`config.mk`:
```
export PLATFORM = ihp-sg13g2
export DESIGN_NAME = serial_add_ctrl
export DESIGN_NICKNAME = d
export VERILOG_FILES = /design/src/rtl/serial_add_pkg.sv /design/src/rtl/half_adder.sv /design/src/rtl/serial_add_slice.sv /design/src/rtl/serial_add_ctrl.sv
export SDC_FILE = /design/constraint.sdc
export NUM_CORES = 1
export LEC_CHECK = 0
export ABC_CLOCK_PERIOD_IN_PS = 1450
export BUFFER_PORTS_ARGS = -buffer_cell sg13g2_buf_2
export CAP_MARGIN = 20
export CORE_MARGIN = 20
export CORE_UTILIZATION = 55
export DETAILED_ROUTE_END_ITERATION = 10
export GPL_ROUTABILITY_DRIVEN = 0
export PLACE_DENSITY = 0.86
export SLEW_MARGIN = 20
export SYNTH_ARGS = -nofsm -noshare
export SYNTH_HDL_FRONTEND = slang
export SYNTH_SLANG_ARGS = --single-unit
```
`constraint.sdc`:
```
create_clock -name i_clk -period 1.45 [get_ports i_clk]
set_clock_uncertainty 0.15 [all_clocks]
set_input_delay 0.435 -clock i_clk [delete_from_list [all_inputs] [get_ports i_clk]]
set_output_delay 0.435 -clock i_clk [all_outputs]
set_load 0.02 [all_outputs]
```
`src/rtl/serial_add_pkg.sv`:
```
// Shared types and helpers for the bit-serial adder sequencer.
package serial_add_pkg;

  localparam int DEFAULT_WIDTH = 8;

  typedef enum logic [1:0] {
    ST_IDLE = 2'd0,
    ST_RUN  = 2'd1,
    ST_DONE = 2'd2
  } state_t;

  // Bit-counter width; a 1-bit operand still needs one counter bit.
  function automatic int cnt_width(input int w);
    return (w <= 1) ? 1 : $clog2(w);
  endfunction

endpackage

```
`src/rtl/half_adder.sv`:
```
// Single-bit half adder cell used as the serial datapath building block.
module half_adder (
  input  logic a,
  input  logic b,
  output logic sum,
  output logic carry
);

  assign sum   = a ^ b;
  assign carry = a & b;

endmodule

```
`src/rtl/serial_add_slice.sv`:
```
// Combinational full-adder slice: two half adders chained, carries ORed.
module serial_add_slice (
  input  logic a,
  input  logic b,
  input  logic cin,
  output logic sum,
  output logic cout
);

  logic s1;
  logic c1;
  logic c2;

  half_adder u_ha0 (
    .a     (a),
    .b     (b),
    .sum   (s1),
    .carry (c1)
  );

  half_adder u_ha1 (
    .a     (s1),
    .b     (cin),
    .sum   (sum),
    .carry (c2)
  );

  assign cout = c1 | c2;

endmodule

```
`src/rtl/serial_add_ctrl.sv`:
```
// Bit-serial adder sequencer: accepts A/B/cin, steps one full-adder slice
// LSB-first for WIDTH cycles, then holds {carry, sum} until consumed.
module serial_add_ctrl
  import serial_add_pkg::*;
#(
  parameter int WIDTH = DEFAULT_WIDTH
) (
  input  logic             i_clk,
  input  logic             i_rst,
  input  logic             i_valid,
  output logic             o_ready,
  input  logic [WIDTH-1:0] i_op_a,
  input  logic [WIDTH-1:0] i_op_b,
  input  logic             i_carry_in,
  output logic             o_valid,
  input  logic             i_ready,
  output logic [WIDTH-1:0] o_sum,
  output logic             o_carry,
  output logic             o_busy
);

  localparam int                CNT_W    = cnt_width(WIDTH);
  localparam logic [CNT_W-1:0]  CNT_LAST = CNT_W'(WIDTH - 1);

  state_t             state;
  logic [WIDTH-1:0]   a_q;
  logic [WIDTH-1:0]   b_q;
  logic [WIDTH-1:0]   sum_q;
  logic               carry_q;
  logic [CNT_W-1:0]   cnt_q;

  logic               slice_sum;
  logic               slice_cout;
  logic [WIDTH-1:0]   sum_ins;
  logic [WIDTH-1:0]   sum_nxt;

  serial_add_slice u_slice (
    .a    (a_q[0]),
    .b    (b_q[0]),
    .cin  (carry_q),
    .sum  (slice_sum),
    .cout (slice_cout)
  );

  // New sum bit enters at the MSB so that after WIDTH shifts bit 0 is aligned.
  always_comb begin
    sum_ins            = '0;
    sum_ins[WIDTH-1]   = slice_sum;
    sum_nxt            = (sum_q >> 1) | sum_ins;
  end

  always_ff @(posedge i_clk or posedge i_rst) begin
    if (i_rst) begin
      state   <= ST_IDLE;
      a_q     <= '0;
      b_q     <= '0;
      sum_q   <= '0;
      carry_q <= 1'b0;
      cnt_q   <= '0;
      o_ready <= 1'b1;
      o_valid <= 1'b0;
      o_busy  <= 1'b0;
    end else begin
      case (state)
        ST_IDLE: begin
          if (i_valid) begin
            a_q     <= i_op_a;
            b_q     <= i_op_b;
            carry_q <= i_carry_in;
            cnt_q   <= '0;
            state   <= ST_RUN;
            o_ready <= 1'b0;
            o_busy  <= 1'b1;
          end
        end
        ST_RUN: begin
          a_q     <= a_q >> 1;
          b_q     <= b_q >> 1;
          sum_q   <= sum_nxt;
          carry_q <= slice_cout;
          // Counter stops at the last bit rather than wrapping.
          if (cnt_q == CNT_LAST) begin
            state   <= ST_DONE;
            o_valid <= 1'b1;
          end else begin
            cnt_q <= cnt_q + CNT_W'(1);
          end
        end
        ST_DONE: begin
          if (i_ready) begin
            state   <= ST_IDLE;
            o_valid <= 1'b0;
            o_ready <= 1'b1;
            o_busy  <= 1'b0;
          end
        end
        default: begin
          state   <= ST_IDLE;
          o_valid <= 1'b0;
          o_ready <= 1'b1;
          o_busy  <= 1'b0;
        end
      endcase
    end
  end

  assign o_sum   = sum_q;
  assign o_carry = carry_q;

endmodule

```
== Word level (Yosys, flattened, before mapping) ==
Cells that the tools add are included.

* Flip-flop bits (word level): 33
* Latch bits: 0
* Memory bits (writable): 0
* ROM bits: 0
* Output and inout bits: 12
* Logic and storage cells: 53
* Memories: 0

* Add/subtract/negate cells: 1
* $mul: 0
* Div/mod/pow operators: 0
* Magnitude comparators: 0
* Equal/unequal tests: 7
* Shift-type cells: 0
* Mux-type cells: 21
* Bitwise gates (word level): 8
* Reduce and logical (&&, ||, !) cells: 7

{| class="wikitable"
|+ Operator list
! kind !! count
|-
| one-hot mux 8 bit (2 select lines) || 2
|-
| two-way mux 8 bit || 2
|-
| AND reduction 3 bit || 4
|-
| one-hot mux 1 bit (3 select lines) || 3
|-
| != test 2 bit, second input constant || 4
|-
| OR 7 x 8 -> 8 bit || 1
|-
| two-way mux 1 bit || 6
|-
| two-way mux 2 bit || 3
|-
| two-way mux 3 bit || 2
|-
| one-hot mux 2 bit (3 select lines) || 1
|-
| one-hot mux 3 bit (2 select lines) || 1
|-
| adder 3 x 1 -> 3 bit, second input constant || 1
|-
| equality test 3 bit, second input constant || 1
|-
| AND 1 bit || 2
|-
| equality test 2 x 1 -> 1 bit, second input constant || 1
|-
| equality test 2 bit, second input constant || 1
|-
| zero test 2 bit || 1
|-
| inverter 1 bit || 2
|-
| one-hot mux 1 bit (2 select lines) || 1
|-
| AND reduction 2 bit || 1
|-
| nonzero test 2 bit || 1
|-
| bitwise XOR 1 bit || 2
|-
| OR 1 bit || 1
|}

== Logic depth before layout (Yosys ltp) ==
Gate-level depths: netlist of the first run.

* Word-level depth: 4
* Depth in mapped cells: 5
* Gate-level depth less buffers: 3

== Cells and area by module ==
Synthesis of the first run repeated with hierarchy kept, for this count alone.

* Cells, all modules: 121
* Area, all modules: 2879.4 sq um

{| class="wikitable"
|+ By module, submodules not included
! module !! instances !! cells each !! area an instance (sq um) !! sequential area each (sq um)
|-
| serial_add_ctrl || 1 || 116 || 2823.2 || 1616.6
|-
| half_adder || 2 || 2 || 23.6 || 0.0
|-
| serial_add_slice || 1 || 1 || 9.1 || 0.0
|}

== Worst setup path after synthesis of the first run ==
No wires, ideal clock.

* Path type: in2reg
* Start: input port i_valid
* End: register b_q[0]
* Library setup time: 122 ps
* Data arrival time: 891 ps
* Required time: 1178 ps
* Slack: 287 ps
* Stages: 4
* Cell sequence: o21ai_1 > buf_4 > buf_8 > mux2_1

* Word-level cells in the longest chain between the ends: 2

{| class="wikitable"
|+ Ends and longest elaborated chain
! item !! line !! RTL
|-
| start: declaration || serial_add_ctrl.sv:10 || <nowiki>input logic i_valid,</nowiki>
|-
| != test 2 bit (no line) || - ||
|-
| AND reduction 2 bit (no line) || - ||
|-
| end signal: assignment || serial_add_ctrl.sv:68 || <nowiki>b_q <= i_op_b;</nowiki>
|-
| end signal: assignment || serial_add_ctrl.sv:78 || <nowiki>b_q <= b_q >> 1;</nowiki>
|-
| end: declaration || serial_add_ctrl.sv:27 || <nowiki>logic [WIDTH-1:0] b_q;</nowiki>
|}

No other way between the ends.
A chain may end at the register's enable or synchronous reset.

== Worst setup path after layout of the first run ==
* Start: register state[0]
* End: register a_q[4]

* Word-level cells in the longest chain between the ends: 3
* Elaborated cells between the ends (all ways): 6
* Classes of those cells: eq/ne: 2; mux: 1; reduce/logical: 3

{| class="wikitable"
|+ Ends and longest elaborated chain
! item !! line !! RTL
|-
| start: declaration || serial_add_ctrl.sv:25 || <nowiki>state_t state;</nowiki>
|-
| start signal: assignment || serial_add_ctrl.sv:54 || <nowiki>state <= ST_IDLE;</nowiki>
|-
| start signal: assignment || serial_add_ctrl.sv:71 || <nowiki>state <= ST_RUN;</nowiki>
|-
| start signal: assignment || serial_add_ctrl.sv:83 || <nowiki>state <= ST_DONE;</nowiki>
|-
| equality test 2 x 1 -> 1 bit or zero test 2 bit (tied branches) || serial_add_ctrl.sv:64 || <nowiki>case (state)</nowiki>
|-
| nonzero test 2 bit (no line) or != test 2 bit (tied branches) || - ||
|-
| AND reduction 2 bit (no line) || - ||
|-
| end signal: assignment || serial_add_ctrl.sv:67 || <nowiki>a_q <= i_op_a;</nowiki>
|-
| end signal: assignment || serial_add_ctrl.sv:77 || <nowiki>a_q <= a_q >> 1;</nowiki>
|-
| end: declaration || serial_add_ctrl.sv:26 || <nowiki>logic [WIDTH-1:0] a_q;</nowiki>
|}

Parallel ways exist; a longest one is shown, timed or not.

==> flow_summary.yaml, run 1 <==
detailed_routing:
  routed_via_density: 5.96
  detail-route-antenna-nets: 0
  drt_wl_total_mm: 4.47
  vias: 1055
  first_iter_violations: 54
  firstDrtPassIters: 4
  drc: 0
  routedWlPerCell_um: 25.3
synth:
  synthCells: 123
  ys_types: 23
  yosysWarnings: 1
  syn_area_sq_um: 2870
  synth.net_count: 144
  ys_ff_latch: 33
  synth_area_per_cell_sq_um: 23.3
  ys_seq_area_frac: 0.563
clocking:
  insertion_delay_ps: 220
  ctsResizeCount: 0
  ctsRootBufferMaster: "buf_4"
  cts_tree: "done"
  numCtsBuffers: 9
  cts_setup_buffers: 0
  clkSlewWorstSetupHoldPaths_ps: 40
  htree_levels: 3
  cts_hold_buffers: 0
  clkSinkCount: 33
  clk_path_buf_depth: 2
placement:
  dp.final_hpwl_mm: 3.51
  numPortBuffers: 32
  place_inst: 161
  place_area_sq_um: 3130
critical_path:
  crit_type: "reg -> reg"
  crit_fanout: 8
  start_kind: "flip-flop"
  crit_required_ps: 1400
  cp.arrival_ps: 1180
  crit_path_end_kind: "flip-flop"
floorplanning:
  initial_core_util: 0.586
  coreArea_sq_um: 4900
  die_area_sq_um: 12600
  die_w_um: 112
  ios: 33
  die_h_um: 112
  tapCellCount: 0
  row_count: 18
sta:
  rsz0062_at_grt: "false"
  finalSetupViolCount: 0
  fmax_mhz: 810
  hold_violations: 0
  tightest_slew_ps: 362
  slew_headroom: 0.855
  period_minus_slack_ps: 1230
  maxSlewViolCount: 0
  timing.hold.ws_ps: 157
  setup_tns_ps: 0
  drv_fanout: 0
  fin_crit_sh: 0.851
global_routing:
  grt_pass1_vias: 1129
  gr-usage-all-layers: 0.0535
  grt_pass1_wl_mm: 7.11
  antenna_found_initial: 0
  overflow: 0
  grt_max_degree: 9
pwr:
  p_int_w: 0.00291
  pwr-share-clk: 0.119
  pwr-share-seq: 0.529
  ir_drop_mv: 8.78
  swShare: 0.245
  switchingPower_w: 0.000946
  p_comb_frac: 0.351
  power.density_nw_per_um2: 1170
  p_leak_nw: 123
final_layout:
  final_area_sq_um: 3290
  antennaDiodeCount: 0
  final_layout_size_suffix_gt1_frac: 0.311
  layout.cells.non_filler: 177
  fin_util: 0.673
  syn_to_final_growth_pct: 14.8
  final_nets: 193
hold_path:
  hold_class: "reg -> reg"
flow_run:
  cap_violations: 0
run_status:
  status: "completed"
-- critical path, cell delays in order, from the launching register on --
cell	delay (ps)
dfrbpq_1	230
buf_1	160
o21ai_1	140
buf_1	170
buf_8	120
mux2_1	150
-- cells by family (layout without fill, tap and decap cells) --
logic type                count (synthesis)  count (layout)  synth area share
DFF                                      33              33             0.563
muxes                                    36              36             0.235
xor gates and xnor gates                  2               2            0.0101
AOI/OAI and AO/OA                        20              20            0.0720
and+or+nand+nor                          18              18            0.0563
buffers and inverters                    14              68            0.0638
-- placed cells by master (no fill, tap or decap) --
master	count
dfrbpq_1	33
buf_2	33
mux2_1	25
inv_1	15
mux2_2	11
buf_1	10
buf_4	9
a21oi_1	7
nand2_1	6
o21ai_1	6
a21o_1	5
nand2b_1	4
nor2_1	2
nor2b_1	2
nand2b_2	1
xor2_1	1
xnor2_1	1
nor3_1	1
and4_1	1
a22oi_1	1
nor4_1	1
a221oi_1	1
buf_8	1
-- final timing paths --
kind	startpoint	end	slack [ps]	depth (start not counted)
min reg2reg	o_sum[7]	o_sum[7]	160	2
max	state[0]	a_q[4]	220	5
min in group asynchronous	i_rst	b_q[3]	400	2
max reg2reg	state[0]	a_q[4]	220	5
max in group asynchronous	i_rst	o_sum[0]	460	3
min	o_sum[7]	o_sum[7]	160	2
-- metal layers --
metal,GRT usage,routed length [um]
Metal2,0.143,2610
Metal3,0.0793,1810
Metal4,0,56
Metal5,0,0
-- power by group through the flow --
stage                     combinational (W)  clock (W)  sequential [W]
after floorplan                     0.00113          0         0.00209
after global placement              0.00133          0         0.00204
after detailed placement            0.00136          0         0.00206
after CTS                           0.00137   0.000472         0.00204
after global routing                0.00146   0.000510         0.00208
final                               0.00135   0.000461         0.00204
-- registers in the layout, indices dropped and copies added, names as in the netlist --
register / count
o_sum: 8
o_busy: 1
state: 2
o_carry: 1
b_q: 8
cnt_q: 3
o_ready: 1
o_valid: 1
a_q: 8
-- area by class of cell --
class / count / area, sq um
multi-input cells: 76 / 1070
fillers: 231 / 1600
inverters: 8 / 43.5
repair buffers: 44 / 396
clock inverters: 7 / 38.1
clock buffers: 9 / 131
flip-flops and latches: 33 / 1620
-- stage by stage --
step / setup slack (ps) / total power, W
final: 216 / 0.00385
after global routing: 162 / 0.00405
after floorplan: 85.3 / 0.00322
after CTS: 220 / 0.00388
after detailed placement: 113 / 0.00342
after global placement: 132 / 0.00336
-- Yosys cell counts, drive strengths merged --
library cell  count  share of area
and4              1         0.0051
nor2b             2         0.0063
nor2              2         0.0051
a22oi             1         0.0038
buf               6          0.049
mux2             36           0.23
dfrbpq           33           0.56
xor2              1         0.0051
nand2b            5          0.018
nor4              1         0.0038
nor3              1         0.0032
a221oi            1         0.0051
inv               8          0.015
xnor2             1         0.0051
o21ai             6          0.019
nand2             6          0.015
a21o              5          0.022
a21oi             7          0.022
Power figures use the tool's default switching activity.
==> run 2, diff against run 1 <==
--- a/config.mk
+++ b/config.mk
@@ -8,7 +8,7 @@
 export ABC_CLOCK_PERIOD_IN_PS = 1450
 export BUFFER_PORTS_ARGS = -buffer_cell sg13g2_buf_2
 export CAP_MARGIN = 20
-export CORE_MARGIN = 20
+export CORE_MARGIN = 17
 export CORE_UTILIZATION = 55
 export DETAILED_ROUTE_END_ITERATION = 10
 export GPL_ROUTABILITY_DRIVEN = 0
==> run 2 against run 1 <==
Worst hold slack better by 3.7 ps. Clock power increased by 1%. Highest routed layer unchanged. Non-clock buffer count is the same. Final area is 0.66% higher. First-iteration DRC count is 130% higher. Combinational power grew 3%. Critical endpoint is now a_q[0]. Final cell count is the same. Setup slack lost 6.9 ps. Register-to-register slack hardly changed. Via count is 0.38% lower.
==> flow_summary.yaml, run 2 (same netlist as run 1, synthesis figures left out) <==
sta:
  finalSetupViolCount: 0
  slew_headroom: 0.852
  tightest_slew_ps: 370
  setup_tns_ps: 0
  fin_crit_sh: 0.856
  drv_fanout: 0
  fmax_mhz: 806
  rsz0062_at_grt: "false"
  period_minus_slack_ps: 1240
  maxSlewViolCount: 0
  hold_violations: 0
global_routing:
  gr-usage-all-layers: 0.0630
  grt_max_degree: 9
  overflow: 0
  antenna_found_initial: 0
  grt_pass1_vias: 1129
  grt_pass1_wl_mm: 7.41
final_layout:
  final_nets: 193
  nFillCells: 230
  final_cell_mix: "buf_2 (36), dfrbpq_1 (33), mux2_1 (25)"
  final_common_cell: "buf_2"
  multi_input_area_sq_um: 1070
  regArea_sq_um: 1620
  antennaDiodeCount: 0
  syn_to_final_growth_pct: 15.5
  final_layout_size_suffix_gt1_frac: 0.333
critical_path:
  crit_fanout: 8
  cp.arrival_ps: 1190
  reg2reg_to: "a_q[0]"
  cpMaxStageDelayCell: "dfrbpq_1"
  path_cells: "buf_1, o21ai_1, buf_1, buf_8, mux2_1"
  reg2reg_depth: 5
  r2r_setup_slack_ps: 210
  crit_type: "reg -> reg"
  endpoint: "a_q[0]"
  max_stage_delay_ps: 220
  crit_top_cell: "buf_1"
  crit_start: "state[0]"
  timing.rr.start: "state[0]"
  crit_required_ps: 1400
  start_kind: "flip-flop"
  crit_path_end_kind: "flip-flop"
clocking:
  cts_tree: "done"
  numCtsBuffers: 9
  ctsRootBufferMaster: "buf_4"
  clkSlewWorstSetupHoldPaths_ps: 40
  clkSinkCount: 33
  cts_hold_buffers: 0
  htree_levels: 3
  ctsResizeCount: 0
  insertion_delay_ps: 220
  cts_setup_buffers: 0
  clk_path_buf_depth: 2
floorplanning:
  die_area_sq_um: 11300
  ios: 33
  coreArea_sq_um: 4870
  die_h_um: 106
  row_count: 18
  die_w_um: 106
  initial_core_util: 0.590
  tapCellCount: 0
detailed_routing:
  drt_wl_total_mm: 4.72
  first_iter_violations: 124
  drc: 0
  routedWlPerCell_um: 26.7
  vias: 1051
  firstDrtPassIters: 4
  detail-route-antenna-nets: 0
  routed_via_density: 5.94
placement:
  numPortBuffers: 32
  dp.final_hpwl_mm: 3.64
flow_run:
  cap_violations: 0
pwr:
  p_leak_nw: 120
  power.density_nw_per_um2: 1180
  ir_drop_mv: 15.7
  power_w: 0.00390
hold_path:
  hold_class: "reg -> reg"
run_status:
  status: "completed"
-- run 2: cell types whose count changed in the layout (fill, tap and decap cells not counted) --
cell   change
buf_2      +3
buf_8      +1
buf_1      -4
-- run 2: final cells by class --
| type | count | share of cell area |
|---|---|---|
| Clock inverter | 7 | 0.0115 |
| Inverter | 8 | 0.0131 |
| Timing Repair Buffer | 44 | 0.126 |
| Multi-Input combinational cell | 76 | 0.323 |
| Sequential cell | 33 | 0.487 |
| Clock buffer | 9 | 0.0394 |
-- run 2: stage by stage --
stage	hold WS (ps)	utilization	cells	setup WS (ps)	cell area [sq um]
6_report	160	0.682	177	209	3320
5_1_grt	177	0.682	177	129	3320
4_1_cts	167	0.682	177	217	3320
3_5_place_dp	156	0.647	161	98.6	3150
3_3_place_gp	138	0.647	161	133	3150
2_1_floorplan	129	-	123	85.3	2870
-- run 2: worst max-delay path: cells and delay by family, from the launching register on --
family | cells | cell delay [ps]
buffers and inverters | 3 | 450
DFF | 1 | 220
muxes | 1 | 160
AOI/OAI and AO/OA | 1 | 140
-- run 2: worst min path at each step --
stage / from / end / cells past startpoint
after global placement: o_valid / o_valid / 2
final: o_valid / o_valid / 2
after CTS: b_q[7] / b_q[7] / 1
after floorplan: a_q[7] / a_q[7] / 2
after global routing: o_valid / o_valid / 2
after detailed placement: b_q[7] / b_q[7] / 1
-- run 2: layer usage --
metal | GRT usage | routed length [um]
Metal4 | 0.00261 | 80
Metal5 | 0 | 0
Metal2 | 0.173 | 2860
Metal3 | 0.0874 | 1780
-- run 2: power breakdown --
group          internal [W]  total (W)  switching (W)
combinational      0.000821    0.00139       0.000571
clock              0.000242   0.000467       0.000225
sequential          0.00185    0.00204       0.000194
total               0.00291    0.00390       0.000990
==> run 3, diff against run 2 <==
--- a/config.mk
+++ b/config.mk
@@ -8,10 +8,10 @@
 export ABC_CLOCK_PERIOD_IN_PS = 1450
 export BUFFER_PORTS_ARGS = -buffer_cell sg13g2_buf_2
 export CAP_MARGIN = 20
-export CORE_MARGIN = 17
 export CORE_UTILIZATION = 55
 export DETAILED_ROUTE_END_ITERATION = 10
 export GPL_ROUTABILITY_DRIVEN = 0
+export HOLD_SLACK_MARGIN = 0.06
 export PLACE_DENSITY = 0.86
 export SLEW_MARGIN = 20
 export SYNTH_ARGS = -nofsm -noshare
==> run 3 against run 2 <==
Die area is 1.9% higher. Sequential share of layout area shrank 0.053 points. Sequential cell count unchanged. Non-clock buffer count unchanged. Setup slack better by 83 ps. Maximum frequency grew 7.2%. Register-to-register slack better by 80 ps. Combinational power hardly changed. Core utilization rose by 0.075 points. Final area increased by 0.11%. Global-route usage decreased by 0.20 points. Critical path type unchanged. Critical endpoint is now cnt_q[1]. Largest cell class unchanged.
==> flow_summary.yaml, run 3 (same netlist as run 1, synthesis figures left out) <==
run_status:
  status: "completed"
sta:
  period_minus_slack_ps: 1160
  maxSlewViolCount: 0
  timing.hold.ws_ps: 157
  slew_headroom: 0.856
  tightest_slew_ps: 361
  rsz0062_at_grt: "false"
  setup_tns_ps: 0
  fin_crit_sh: 0.798
  drv_fanout: 0
  hold_violations: 0
  finalSetupViolCount: 0
  fmax_mhz: 864
placement:
  numPortBuffers: 32
  dp.final_hpwl_mm: 3.70
critical_path:
  max_stage_delay_ps: 320
  cp.arrival_ps: 1090
  path_cells: "buf_1, nor2b_1, a21oi_1, a21oi_1"
  cpMaxStageDelayCell: "nor2b_1"
  crit_fanout: 7
  crit_top_cell: "a21oi_1"
  crit_path_end_kind: "flip-flop"
  start_kind: "flip-flop"
  crit_required_ps: 1390
  crit_type: "reg -> reg"
pwr:
  power_w: 0.00392
  power.density_nw_per_um2: 1180
  p_leak_nw: 122
  ir_drop_mv: 8.07
global_routing:
  antenna_found_initial: 0
  overflow: 0
  grt_max_degree: 9
  grt_pass1_wl_mm: 7.21
  gr-usage-all-layers: 0.0610
  grt_pass1_vias: 1132
floorplanning:
  row_count: 18
  tapCellCount: 0
  die_area_sq_um: 11500
  ios: 33
  die_h_um: 107
  coreArea_sq_um: 4870
  initial_core_util: 0.590
  die_w_um: 107
detailed_routing:
  routedWlPerCell_um: 26.2
  routed-wl-metal4_um: 107
  vias: 1051
  drc: 0
  route.metal3.wl_mm: 1.83
  first_iter_violations: 133
  wl_metal2_mm: 2.71
  firstDrtPassIters: 4
  routed_via_density: 5.94
  drt_wl_total_mm: 4.65
  detail-route-antenna-nets: 0
clocking:
  htree_levels: 3
  cts_setup_buffers: 0
  cts_tree: "done"
  ctsRootBufferMaster: "buf_4"
  ctsResizeCount: 0
  clk_path_buf_depth: 2
  insertion_delay_ps: 220
  clkSinkCount: 33
  cts_hold_buffers: 0
  numCtsBuffers: 9
  clkSlewWorstSetupHoldPaths_ps: 40
final_layout:
  fin_util: 0.682
  final_layout_size_suffix_gt1_frac: 0.345
  nFillCells: 216
  final_common_cell: "buf_2"
  antennaDiodeCount: 0
  regArea_sq_um: 1620
  multi_input_area_sq_um: 1070
  syn_to_final_growth_pct: 15.7
  final_nets: 193
  final_cell_mix: "buf_2 (38), dfrbpq_1 (33), mux2_1 (25)"
hold_path:
  hold_class: "reg -> reg"
flow_run:
  cap_violations: 0
run 3: path summary, 6_finish.rpt:
kind | slack, ps | endpoint | depth (start not counted) | startpoint
setup / recovery | 290 | cnt_q[1] | 4 | state[1]
max in group asynchronous | 480 | cnt_q[1] | 3 | i_rst
hold / removal | 160 | o_sum[7] | 2 | o_sum[7]
min in group asynchronous | 440 | b_q[5] | 2 | i_rst
setup reg to reg | 290 | cnt_q[1] | 4 | state[1]
hold reg to reg | 160 | o_sum[7] | 2 | o_sum[7]
run 3: worst max-delay path, delay by kind of cell, from the launching register on:
family	cells	cell delay, ps
simple gates	1	320
compound gates	2	230
flops	1	190
buf+inv	1	140
run 3: cell type report:
class	count	share of cell area
clock buffers	9	0.0393
clock inverters	7	0.0115
inverters	8	0.0131
multi-input cells	76	0.322
flip-flops and latches	33	0.487
repair buffers	44	0.127
run 3: metal layers:
| metal | vias up | track usage | share of wire |
|---|---|---|---|
| Metal3 | 25 | 0.0889 | 0.39 |
| Metal1 | 557 | - | - |
| Metal5 | - | 0 | 0 |
| Metal2 | 469 | 0.164 | 0.58 |
| Metal4 | 0 | 0 | 0.023 |
run 3: where the power goes:
| group | internal, W | switching [W] |
|---|---|---|
| Combinational | 0.000852 | 0.000554 |
| Clock | 0.000242 | 0.000223 |
| Sequential | 0.00185 | 0.000196 |
run 3: metrics by stage:
| stage | std cells | setup WS, ps | area [sq um] |
|---|---|---|---|
| floorplan | 123 | 85.3 | 2870 |
| global placement | 161 | 124 | 3150 |
| detailed placement | 161 | 72.8 | 3150 |
| CTS | 177 | 272 | 3320 |
| global route | 177 | 189 | 3320 |
| finish | 177 | 292 | 3320 |
